## src/rtl/ps2_pkg.sv

```systemverilog
// ps2_pkg: shared state encoding, frame constants and parameter defaults for the PS/2 host transmitter
package ps2_pkg;
  typedef enum logic [2:0] {IDLE, INHIBIT, REQ, BITS, STOP, ACK, WAIT_IDLE} state_t;
  localparam int DATA_BITS = 8;
  localparam int ACK_EDGE = 11;
  localparam int INHIBIT_CYC_DEF = 12000;
  localparam int TIMEOUT_CYC_DEF = 2000000;
endpackage

```

## src/rtl/ps2_host_tx_if.sv

```systemverilog
// ps2_host_tx_if: command handshake, status pulses and open-drain PS/2 line controls
interface ps2_host_tx_if;
  logic tx_valid;
  logic [7:0] tx_data;
  logic tx_ready;
  logic busy;
  logic tx_done;
  logic tx_err;
  logic ps2_clk;
  logic ps2_data;
  logic ps2_clk_oe;
  logic ps2_data_oe;
  modport master (
    output tx_valid, tx_data, ps2_clk, ps2_data,
    input tx_ready, busy, tx_done, tx_err, ps2_clk_oe, ps2_data_oe
  );
  modport slave (
    input tx_valid, tx_data, ps2_clk, ps2_data,
    output tx_ready, busy, tx_done, tx_err, ps2_clk_oe, ps2_data_oe
  );
endinterface

```

## src/rtl/ps2_line_sync.sv

```systemverilog
// ps2_line_sync: 2-flop synchronizer, 4-sample majority filter with hold-on-tie, falling-edge pulse
module ps2_line_sync (
  input  logic clk,
  input  logic rstn,
  input  logic line,
  output logic filt,
  output logic fall
);
  logic [1:0] sync;
  logic [3:0] sh;
  logic nxt;
  always_comb nxt = ($countones(sh) >= 3) ? 1'b1 : ($countones(sh) <= 1) ? 1'b0 : filt;
  always_ff @(posedge clk or negedge rstn) begin
    if (!rstn) begin
      sync <= '1;
      sh   <= '1;
      filt <= 1'b1;
      fall <= 1'b0;
    end else begin
      sync <= {sync[0], line};
      sh   <= {sh[2:0], sync[1]};
      filt <= nxt;
      fall <= filt & ~nxt;
    end
  end
endmodule

```

## src/rtl/ps2_host_tx.sv

```systemverilog
// ps2_host_tx: host-to-device PS/2 command sender (inhibit, request-to-send, 8 bits + odd parity + stop, ACK check)
module ps2_host_tx
  import ps2_pkg::*;
#(
  parameter int INHIBIT_CYC = INHIBIT_CYC_DEF,
  parameter int TIMEOUT_CYC = TIMEOUT_CYC_DEF
) (
  input logic clk,
  input logic rstn,
  ps2_host_tx_if.slave bus
);
  localparam logic [20:0] INH_LAST  = 21'(INHIBIT_CYC - 1);
  localparam logic [20:0] TO_LAST   = 21'(TIMEOUT_CYC - 1);
  localparam logic [3:0]  PAR_EDGE  = 4'(DATA_BITS);
  localparam logic [3:0]  ACK_N     = 4'(ACK_EDGE);
  state_t state, state_n;
  logic [7:0] data_q, data_n;
  logic par_q, par_n;
  logic [3:0] bit_cnt, bit_n;
  logic [20:0] cyc, cyc_n;
  logic oe_q, oe_n, done_q, done_n, err_q, err_n;
  logic clk_f, clk_fall, dat_f, dat_fall_unused;
  logic active, timeout;
  ps2_line_sync u_clk (.clk(clk), .rstn(rstn), .line(bus.ps2_clk), .filt(clk_f), .fall(clk_fall));
  ps2_line_sync u_dat (.clk(clk), .rstn(rstn), .line(bus.ps2_data), .filt(dat_f), .fall(dat_fall_unused));
  always_comb begin
    active  = state inside {BITS, STOP, ACK, WAIT_IDLE};
    timeout = active && cyc == TO_LAST;
  end
  always_comb begin
    state_n = state;
    data_n  = data_q;
    par_n   = par_q;
    bit_n   = bit_cnt;
    cyc_n   = active ? cyc + 1'b1 : cyc;
    oe_n    = oe_q;
    done_n  = 1'b0;
    err_n   = 1'b0;
    case (state)
      IDLE: if (bus.tx_valid) begin
        state_n = INHIBIT;
        data_n  = bus.tx_data;
        par_n   = ~^bus.tx_data;
        cyc_n   = '0;
      end
      INHIBIT: begin
        cyc_n = cyc + 1'b1;
        if (cyc == INH_LAST) begin
          state_n = REQ;
          oe_n    = 1'b1;
          bit_n   = '0;
        end
      end
      REQ: begin
        state_n = BITS;
        cyc_n   = '0;
      end
      BITS: if (clk_fall) begin
        bit_n   = bit_cnt + 1'b1;
        oe_n    = (bit_cnt == PAR_EDGE) ? ~par_q : ~data_q[bit_cnt[2:0]];
        state_n = (bit_cnt == PAR_EDGE) ? STOP : BITS;
      end
      STOP: if (clk_fall) begin
        bit_n   = bit_cnt + 1'b1;
        oe_n    = 1'b0;
        state_n = ACK;
      end
      ACK: if (clk_fall) begin
        bit_n   = ACK_N;
        err_n   = dat_f;
        state_n = dat_f ? IDLE : WAIT_IDLE;
      end
      WAIT_IDLE: if (clk_f && dat_f) begin
        done_n  = 1'b1;
        state_n = IDLE;
      end
      default: state_n = IDLE;
    endcase
    // a timeout overrides whatever edge handling happened this cycle
    if (timeout) begin
      state_n = IDLE;
      oe_n    = 1'b0;
      done_n  = 1'b0;
      err_n   = 1'b1;
    end
  end
  always_ff @(posedge clk or negedge rstn) begin
    if (!rstn) begin
      state   <= IDLE;
      data_q  <= '0;
      par_q   <= 1'b0;
      bit_cnt <= '0;
      cyc     <= '0;
      oe_q    <= 1'b0;
      done_q  <= 1'b0;
      err_q   <= 1'b0;
    end else begin
      state   <= state_n;
      data_q  <= data_n;
      par_q   <= par_n;
      bit_cnt <= bit_n;
      cyc     <= cyc_n;
      oe_q    <= oe_n;
      done_q  <= done_n;
      err_q   <= err_n;
    end
  end
  assign bus.tx_ready    = state == IDLE;
  assign bus.busy        = state != IDLE;
  assign bus.ps2_clk_oe  = state == INHIBIT || state == REQ;
  assign bus.ps2_data_oe = oe_q;
  assign bus.tx_done     = done_q;
  assign bus.tx_err      = err_q;
endmodule

```

## src/flat_wrapper.sv

```systemverilog
// flat-port wrapper written by rule: the top's interface ports become plain ports
module ps2_host_tx_flat import ps2_pkg::*;
#(
  parameter int INHIBIT_CYC = INHIBIT_CYC_DEF,
  parameter int TIMEOUT_CYC = TIMEOUT_CYC_DEF
)
  (clk, rstn, bus_tx_valid, bus_tx_data, bus_ps2_clk, bus_ps2_data, bus_tx_ready, bus_busy, bus_tx_done, bus_tx_err, bus_ps2_clk_oe, bus_ps2_data_oe);
  ps2_host_tx_if bus_i ();
  input logic clk;
  input logic rstn;
  input wire logic [$bits(bus_i.tx_valid)-1:0] bus_tx_valid;
  input wire logic [$bits(bus_i.tx_data)-1:0] bus_tx_data;
  input wire logic [$bits(bus_i.ps2_clk)-1:0] bus_ps2_clk;
  input wire logic [$bits(bus_i.ps2_data)-1:0] bus_ps2_data;
  output wire logic [$bits(bus_i.tx_ready)-1:0] bus_tx_ready;
  output wire logic [$bits(bus_i.busy)-1:0] bus_busy;
  output wire logic [$bits(bus_i.tx_done)-1:0] bus_tx_done;
  output wire logic [$bits(bus_i.tx_err)-1:0] bus_tx_err;
  output wire logic [$bits(bus_i.ps2_clk_oe)-1:0] bus_ps2_clk_oe;
  output wire logic [$bits(bus_i.ps2_data_oe)-1:0] bus_ps2_data_oe;
  assign bus_i.tx_valid = bus_tx_valid;
  assign bus_i.tx_data = bus_tx_data;
  assign bus_i.ps2_clk = bus_ps2_clk;
  assign bus_i.ps2_data = bus_ps2_data;
  assign bus_tx_ready = bus_i.tx_ready;
  assign bus_busy = bus_i.busy;
  assign bus_tx_done = bus_i.tx_done;
  assign bus_tx_err = bus_i.tx_err;
  assign bus_ps2_clk_oe = bus_i.ps2_clk_oe;
  assign bus_ps2_data_oe = bus_i.ps2_data_oe;
  ps2_host_tx #(.INHIBIT_CYC(INHIBIT_CYC), .TIMEOUT_CYC(TIMEOUT_CYC)) u_core (.clk(clk), .rstn(rstn), .bus(bus_i));
endmodule
```

## config.mk

```make
export PLATFORM = asap7
export DESIGN_NAME = ps2_host_tx_flat
export DESIGN_NICKNAME = d
export VERILOG_FILES = /design/src/rtl/ps2_pkg.sv /design/src/rtl/ps2_host_tx_if.sv /design/src/rtl/ps2_line_sync.sv /design/src/rtl/ps2_host_tx.sv /design/src/flat_wrapper.sv
export SDC_FILE = /design/constraint.sdc
export NUM_CORES = 1
export LEC_CHECK = 0
export BUFFER_PORTS_ARGS = -buffer_cell BUFx2_ASAP7_75t_R
export CAP_MARGIN = 20
export CORE_UTILIZATION = 50
export CORNER = TC
export DETAILED_ROUTE_END_ITERATION = 8
export PLACE_DENSITY = 0.71
export SKIP_CTS_REPAIR_TIMING = 1
export SKIP_LAST_GASP = 1
export SYNTH_ARGS = -nofsm -noshare
export SYNTH_HDL_FRONTEND = slang
export SYNTH_HIERARCHICAL = 1
export SYNTH_MINIMUM_KEEP_SIZE = 0
export SYNTH_SLANG_ARGS = --single-unit
```

## constraint.sdc

```tcl
# times in ps, capacitances in fF
create_clock -name clk -period 620 [get_ports clk]
set_clock_uncertainty 10 [all_clocks]
set_input_delay 155 -clock clk [delete_from_list [all_inputs] [get_ports clk]]
set_output_delay 155 -clock clk [all_outputs]
set_load 0.5 [all_outputs]
```

==> results of run 1 <==
## final timing paths
kind                                 startpoint  slack [ps]                    to
max                             u_core/state[0]         195        bus_ps2_clk_oe
min                        u_core/u_dat/sync[0]          30  u_core/u_dat/sync[1]
max reg2reg                     u_core/state[0]         244         u_core/cyc[9]
min reg2reg                u_core/u_dat/sync[0]          30  u_core/u_dat/sync[1]
max in group asynchronous                  rstn         368  u_core/u_dat/sync[0]
min in group asynchronous                  rstn          99         u_core/cyc[3]
## routing by layer
| layer | part of all wire (%) | up-vias | track usage (%) |
|---|---|---|---|
| M2 | 39 | 1786 | 16.17 |
| M5 | 1.9 | 0 | 1.408 |
| M4 | 6.2 | 15 | 1.685 |
| M3 | 53 | 156 | 15.07 |
| M6 | 0 | 0 | 0 |
| M7 | 0 | - | 0 |
| M1 | - | 1212 | - |
## sequential cells by signal, indices dropped and copies added (netlist names)
register / count
u_core/bit_cnt: 4
u_core/bus.ps2_data_oe: 1
u_core/bus.tx_done: 1
u_core/bus.tx_err: 1
u_core/cyc: 21
u_core/data_q: 8
u_core/par_q: 1
u_core/state: 3
u_core/u_clk/fall: 1
u_core/u_clk/filt: 1
u_core/u_clk/sh: 4
u_core/u_clk/sync: 2
u_core/u_dat/filt: 1
u_core/u_dat/sh: 4
u_core/u_dat/sync: 2
## power groups by stage
stage	clock network (mW)	registers (mW)	logic (mW)
final	0.0490	0.140	0.214
after global routing	0.0530	0.142	0.225
after CTS	0.0500	0.140	0.214
after detailed placement	0	0.143	0.213
after global placement	0	0.142	0.212
after floorplan	0	0.130	0.203
## cell type report
type                            count  area [um^2]
Fill cell                         472        38.80
Multi-Input combinational cell    217        22.74
Sequential cell                    55        20.85
Tie cell                           55        2.406
Tap cell                           70        2.041
Inverter                           43        1.881
Timing Repair Buffer               19        1.400
Clock buffer                        8       0.7144
## worst max-delay path, cell delays in order (launching register included)
cell and delay (ps):
DFFASRHQNx1 113, XOR2x2 52, AND2x2 19, BUFx2 17
==> qor.txt, run 1 <==
Status -> complete, no violations
WL M4 -> 47 um
CP arrival -> 260 ps
Root buf cell -> BUFx2
Leakage power -> 33.11 nW
YS warnings -> 35
Vias per cell -> 6.786
Initial Utilization -> 51.35%
M2 WL -> 296 um
Crit end category -> output port
Hold Vio Cnt, Final -> 0
Most frequent cells in the layout -> DFFASRHQNx1 (55), TIEHIx1 (55), INVx1 (43)
Sw frac -> 43.51%
Switching pwr -> 0.1753 mW
Die Ht -> 11.66 um
Worst hold slack -> 30.25 ps
Htree depth -> 2
Hold crit path type -> reg -> reg
Nets -> 411
Max Root-Sink Buffers -> 2
Min cycle time layout -> 425.2 ps
Fmax achieved -> 2352 MHz
Fraction of layout cells with a size suffix above 1 -> 20.91%
First-pass GRT wire length -> 1291 um
Routed wire length -> 756 um
Post-Syn Instances -> 331
Area grow syn2layout -> 11.57%
Placed cell areas -> 51.32 um^2
Setup TNS -> 0 ps
Via count of the routed design -> 3,169
Total power -> 0.4029 mW
Clock Sinks -> 55
Clk pwr share -> 12.2%
Non-Filler Instances -> 467
Num CTS Buffers -> 5
Logic gate share of total power -> 53.2%
Setup crit start kind -> flip-flop
Top Ports -> 19
Core footprint -> 90.83 um^2
Vias in the first global route -> 2,952
Count of final setup violators -> 0
Critical path type -> reg -> out
Num rows -> 35
Max Cap Viol -> 0
Synth Cell Area -> 46.64 um^2
Die ar. -> 135.9 um^2
Pre-CTS WS -> 257.6 ps
Worst EP required -> 455 ps
Hpwl dp -> 555.5 um
Post-Place Cells -> 459
Total grt overflow -> 0
Internal Power -> 0.2276 mW
Antenna Nets Post-Route -> 0
Chip Width -> 11.66 um
Antenna fix cells -> 0
Global-route usage over all layers -> 7.068%
Largest net degree at the start of global routing -> 29
Initial DRT Pass Iterations -> 4
Hold depth -> 1
RePlAce Congestion -> 0.5180
Mean routed wirelength per cell -> 1.619 um
Worst VDD drop -> 2.813 mV
DR WL M3 -> 397 um
Sequential share of power -> 34.7%
Residual DRC -> 0
Slew headroom -> 43.80%
Worst slew pin tran -> 179.9 ps
CTS tree -> built
Avg Inst Size Synth -> 0.1409 um^2
Crit share post-route -> 68.58%
Peak fanout along the critical path -> 14
PwrDens -> 7743 mW/mm^2
Clock-pin slew on the worst setup and hold paths -> 47 ps
Slew Viols, Final -> 0
Layout Utilization -> 57.29%
Worst r2r path cells -> 5
Clock latency on the worst-skew pair -> 59 ps
Drt initial violations -> 91
Final WS setup -> 194.8 ps
RSZ-0062 raised after global routing -> false
IO buf count -> 18
Post-route cell area -> 52.04 um^2
No activity file was read; power rests on OpenSTA's default activity.
==> inputs of run 2 (changes only) <==
Settings changed: ABC_AREA set to 1.
Clock period 620 ps to 410 ps, I/O delays scaled along.
==> run 2 against run 1 <==
Compared with the run above:
- non-clock buffer count rose by 1
- sequential share of layout area down 3.7 points
- critical path type unchanged
- sequential cell count is the same
- first-iteration DRC count rose by 12%
- register-to-register slack lost 170 ps
- synthesized cell count up 16%
- highest routed layer unchanged
==> qor.txt, run 2 <==
Status -> complete, no violations
Root buf cell -> BUFx2
Num CTS Buffers -> 5 (unchanged)
Post-Place Cells -> 521 (+14%)
Synth Cell Area -> 51.66 um^2 (+11%)
CTS tree -> built
Count of final setup violators -> 0 (unchanged)
IO buf count -> 18 (unchanged)
Antenna Nets Post-Route -> 0 (unchanged)
Crit share post-route -> 90.44%
Hold crit path type -> in -> reg
CP arrival -> 258 ps (-2 ps)
Fraction of layout cells with a size suffix above 1 -> 22.20% (+1.3 points)
Setup crit start kind -> flip-flop
Htree depth -> 2 (unchanged)
Internal Power -> 0.3455 mW (+52%)
Leakage power -> 37.51 nW (+13%)
Max Root-Sink Buffers -> 2 (unchanged)
Setup TNS -> 0 ps (unchanged)
Worst hold slack -> 23.90 ps (-6.348 ps)
Clock-pin slew on the worst setup and hold paths -> 48 ps (about the same)
Peak fanout along the critical path -> 8 (-6)
Area grow syn2layout -> 11.04%
M2 WL -> 345 um (+17%)
Post-Syn Instances -> 383 (+16%)
Clock latency on the worst-skew pair -> 61 ps (+2 ps)
Sequence of cells on the critical path -> NAND2x2, NOR2x2, INVx1, BUFx2
Reg area -> 20.85 um^2 (unchanged)
Clk pwr share -> 9.6% (-2.6 points)
Fill count -> 576 (+22%)
Largest net degree at the start of global routing -> 32 (+10%)
Min cycle time layout -> 370.8 ps
Worst slew pin tran -> 163.3 ps (-16.53 ps)
Num rows -> 37 (+5.7%)
Reg2reg setup slack -> 71 ps (-174 ps)
Chip Width -> 12.16 um (+4.3%)
Die Ht -> 12.16 um (+4.3%)
Logic gate share of total power -> 60.7% (+7.5 points)
Register bank with the most flops -> u_core/cyc
First-pass GRT wire length -> 1439 um (+11%)
DR WL M3 -> 442 um (+11%)
Switching pwr -> 0.3505 mW (+100%)
Crit-path max cell delay -> 98 ps (-15 ps)
Multi-input logic area -> 26.99 um^2 (+19%)
Hpwl dp -> 667.1 um (+20%)
RePlAce Congestion -> 0.6175 (+19%)
Critical path type -> reg -> out
Slew headroom -> 48.96% (+5.2 points)
Nets -> 469 (+14%)
Die ar. -> 148.0 um^2 (+8.9%)
Max stage delay cell, worst path -> DFFASRHQNx1
Layout Utilization -> 56.86% (-0.43 points)
Slew Viols, Final -> 0 (unchanged)
Non-Filler Instances -> 529 (+13%)
Drt initial violations -> 102 (+12%)
Total grt overflow -> 0 (unchanged)
Core footprint -> 100.9 um^2 (+11%)
Worst VDD drop -> 3.138 mV (+12%)
Residual DRC -> 0 (unchanged)
YS warnings -> 35 (unchanged)
RSZ-0062 raised after global routing -> false
Fmax achieved -> 2697 MHz
Vias in the first global route -> 3,102 (+5.1%)
Top Ports -> 19 (unchanged)
Initial Utilization -> 51.21% (-0.14 points)
Sw frac -> 50.36% (+6.8 points)
WL M4 -> 56 um (+19%)
Antenna fix cells -> 0 (unchanged)
Initial DRT Pass Iterations -> 4 (unchanged)
Sequential share of power -> 29.7% (-5.0 points)
PwrDens -> 12,140 mW/mm^2 (+57%)
Hold Vio Cnt, Final -> 0 (unchanged)
Max reg flops -> 21 (unchanged)
Avg Inst Size Synth -> 0.1349 um^2 (-4.3%)
Clock Sinks -> 55 (unchanged)
Mean routed wirelength per cell -> 1.618 um (about the same)
Global-route usage over all layers -> 7.307% (+0.24 points)
Worst EP required -> 298 ps (-158 ps)
Routed wire length -> 856 um (+13%)
Via count of the routed design -> 3,317 (+4.7%)
Most frequent cells in the layout -> DFFASRHQNx1 (55), TIEHIx1 (55), INVx1 (47)
Max Cap Viol -> 0 (unchanged)
Largest regs -> u_core/cyc x21, u_core/data_q x8
Crit end category -> output port
Vias per cell -> 6.270 (-7.6%)
-- run 2: cell types whose count changed in the layout (fill, tap and decap cells not counted), sizes merged, moves of 4 or more --
cell	change
XNOR2	-8
XOR2	+9
AND3	+5
OR5	-4
AOI21	+9
AO21	-12
NAND3	+5
NAND2	+35
OAI21	+7
NOR2	+30
OA211	-12
INV	+18
AND4	-8
OR3	-14
-- run 2: worst max-delay path: cells and delay by family, from the launching register on --
kind	cells	cell delay, ps
buf+inv	2	35
flops	1	98
simple gates	2	63
-- run 2: per-stage QoR --
step | power [mW] | worst slack, ps | cell area (um^2)
after floorplan | 0.5987 | 113.2 | 53.93
after global placement | 0.6299 | 84.67 | 56.77
after detailed placement | 0.6341 | 79.08 | 56.77
after CTS | 0.6991 | 34.99 | 57.36
after global routing | 0.7253 | 25.35 | 57.36
final | 0.6961 | 39.21 | 57.36
-- run 2: final cells by class --
class / count / share of cell area (%)
well taps: 74 / 3.762
clock inverters: 2 / 0.2542
repair buffers: 20 / 2.593
inverters: 59 / 5.033
clock buffers: 6 / 0.7626
tie cells: 55 / 4.194
flip-flops and latches: 55 / 36.35
multi-input cells: 258 / 47.05
-- run 2: routing by layer --
layer	global-route usage [%]	part of all wire (%)	up-vias
M7	0	0	-
M6	0	0	0
M5	1.445	1.2	0
M4	1.774	6.5	10
M3	15.66	52	142
M2	16.65	40	1861
M1	-	-	1304
-- run 2: worst paths after layout --
check	from	endpoint	cells past startpoint
min in group asynchronous	rstn	u_core/cyc[15]	1
max in group asynchronous	rstn	u_core/data_q[3]	2
min reg2reg	u_core/u_dat/sync[1]	u_core/u_dat/sh[0]	1
max	u_core/state[1]	bus_busy	4
min	bus_ps2_clk	u_core/u_clk/sync[0]	1
max reg2reg	u_core/state[0]	u_core/cyc[14]	7
-- run 2: power by group through the flow --
stage / registers (mW) / logic [mW] / clock network (mW)
finish: 0.207 / 0.423 / 0.0667
global route: 0.210 / 0.443 / 0.0728
CTS: 0.207 / 0.424 / 0.0684
detailed placement: 0.212 / 0.422 / 0
global placement: 0.211 / 0.418 / 0
floorplan: 0.200 / 0.398 / 0
==> inputs of run 3 (changes only) <==
Settings changed: CORE_UTILIZATION 50 to 54, PLACE_DENSITY 0.71 to 0.76.
==> run 3 against run 2 <==
Compared with the run above:
- combinational power hardly changed
- register-to-register slack gained 4 ps
- largest power group unchanged
- fmax shrank 0.12%
- critical path type unchanged
- non-clock buffer count fell by 1
==> qor.txt, run 3 (synthesis gave the netlist of run 2 again) <==
Status -> complete, no violations
Clock Sinks -> 55 (unchanged)
Crit share post-route -> 90.54% (+0.11 points)
Via count of the routed design -> 3,339 (+0.66%)
Fmax achieved -> 2694 MHz (-0.12%)
First-pass GRT wire length -> 1401 um (-2.6%)
Htree depth -> 2 (unchanged)
CTS tree -> built
Drt initial violations -> 102 (unchanged)
Num rows -> 35 (-5.4%)
R2r endpoint -> u_core/cyc[14]
Worst VDD drop -> 4.274 mV (+36%)
WL M4 -> 71 um (+27%)
Clock latency on the worst-skew pair -> 63 ps (+2 ps)
Most frequent cells in the layout -> DFFASRHQNx1 (55), TIEHIx1 (55), INVx1 (47)
Slew headroom -> 44.91% (-4.1 points)
Hold crit path type -> in -> reg
Fill count -> 490 (-15%)
Crit end category -> output port
Hpwl dp -> 647.6 um (-2.9%)
Worst hold slack -> 21.71 ps (-2.189 ps)
Largest net degree at the start of global routing -> 36 (+13%)
Hold path start -> bus_ps2_clk
R2r startpoint -> u_core/state[0]
Initial DRT Pass Iterations -> 4 (unchanged)
Count of final setup violators -> 0 (unchanged)
Hold Vio Cnt, Final -> 0 (unchanged)
Worst r2r path cells -> 7 (unchanged)
Antenna fix cells -> 0 (unchanged)
Hold depth -> 1 (unchanged)
Initial Utilization -> 56.24% (+5.0 points)
Global-route usage over all layers -> 7.695% (+0.39 points)
RePlAce Congestion -> 0.5740 (-7.0%)
Critical path type -> reg -> out
PwrDens -> 12,340 mW/mm^2 (+1.7%)
Area grow syn2layout -> 11.54%
Non-Filler Instances -> 524 (-0.95%)
Top Ports -> 19 (unchanged)
Max reg flops -> 21 (unchanged)
Total power -> 0.7113 mW (+2.2%)
Max Root-Sink Buffers -> 2 (unchanged)
Sw frac -> 50.09% (-0.27 points)
Min cycle time layout -> 371.2 ps (+0.4387 ps)
Routed wire length -> 828 um (-3.3%)
Total grt overflow -> 0 (unchanged)
Hold Path End -> u_core/u_clk/sync[0]
Worst slew pin tran -> 176.3 ps (+12.98 ps)
Clock-pin slew on the worst setup and hold paths -> 52 ps (+5 ps)
Setup TNS -> 0 ps (unchanged)
Nets -> 468 (-0.21%)
Reg2reg setup slack -> 75 ps (+4 ps)
Die ar. -> 138.8 um^2 (-6.2%)
Clk pwr share -> 11.5% (+1.9 points)
Sequential share of power -> 29.1% (-0.6 points)
Die Ht -> 11.78 um (-3.2%)
Logic gate share of total power -> 59.4% (-1.3 points)
Mean routed wirelength per cell -> 1.580 um (-2.3%)
Max Cap Viol -> 0 (unchanged)
Antenna Nets Post-Route -> 0 (unchanged)
Setup crit start kind -> flip-flop
Switching pwr -> 0.3563 mW (+1.6%)
Internal Power -> 0.3550 mW (+2.7%)
Vias in the first global route -> 3,064 (-1.2%)
CP arrival -> 259 ps (about the same)
Vias per cell -> 6.372 (+1.6%)
Fraction of layout cells with a size suffix above 1 -> 22.03% (-0.17 points)
Leakage power -> 37.87 nW (+0.95%)
M2 WL -> 337 um (-2.3%)
DR WL M3 -> 411 um (-7.0%)
Residual DRC -> 0 (unchanged)
Slew Viols, Final -> 0 (unchanged)
Num CTS Buffers -> 5 (unchanged)
Largest regs -> u_core/cyc x21, u_core/data_q x8
Core footprint -> 91.85 um^2 (-8.9%)
Post-Place Cells -> 516 (-0.96%)
Root buf cell -> BUFx2
Chip Width -> 11.78 um (-3.2%)
Worst EP required -> 298 ps (about the same)
IO buf count -> 18 (unchanged)
RSZ-0062 raised after global routing -> false
Register bank with the most flops -> u_core/cyc
Peak fanout along the critical path -> 8 (unchanged)
[run 3: stage by stage]
| stage | utilization (%) | area (um^2) | setup WS (ps) |
|---|---|---|---|
| 4_1_cts | 62.73 | 57.62 | 39.01 |
| 3_3_place_gp | 61.65 | 56.63 | 86.26 |
| 2_1_floorplan | - | 53.93 | 113.2 |
| 5_1_grt | 62.73 | 57.62 | 26.74 |
| 6_report | 62.73 | 57.62 | 38.77 |
| 3_5_place_dp | 61.65 | 56.63 | 81.78 |
[run 3: critical path, stage by stage (launching register included)]
cell and delay (ps):
DFFASRHQNx1 100, NAND2x2 36, NOR2x2 28, INVx1 14, BUFx2 19
[run 3: cell type report]
cell class	instances	area [um^2]	share of cell area [%]
multi-input cells	258	26.99	46.84
tie cells	55	2.406	4.175
well taps	70	2.041	3.543
repair buffers	19	1.458	2.530
inverters	59	2.887	5.010
clock buffers	6	0.5686	0.9868
clock inverters	2	0.4228	0.7338
flip-flops and latches	55	20.85	36.18
[run 3: metal layers]
layer | global-route usage (%) | part of all wire [%]
M2 | 18.80 | 41
M3 | 15.57 | 50
M4 | 1.988 | 8.6
M5 | 1.241 | 0.97
M6 | 0 | 0
M7 | 0 | 0
[run 3: worst max path at each step]
stage / startpoint / to / slack [ps] / depth (start not counted)
final: u_core/state[1] / bus_busy / 39 / 4
after global routing: u_core/state[1] / bus_busy / 27 / 4
after CTS: u_core/state[1] / bus_busy / 39 / 4
after detailed placement: u_core/state[0] / u_core/cyc[14] / 82 / 7
after global placement: u_core/state[0] / u_core/cyc[14] / 86 / 7
after floorplan: u_core/state[0] / u_core/cyc[14] / 113 / 8
[run 3: power by group through the flow]
stage	clock, mW	combinational [mW]	sequential [mW]
after detailed placement	0	0.422	0.211
final	0.0820	0.422	0.207
after global routing	0.0872	0.442	0.210
after CTS	0.0826	0.423	0.207
after global placement	0	0.417	0.211
after floorplan	0	0.398	0.200
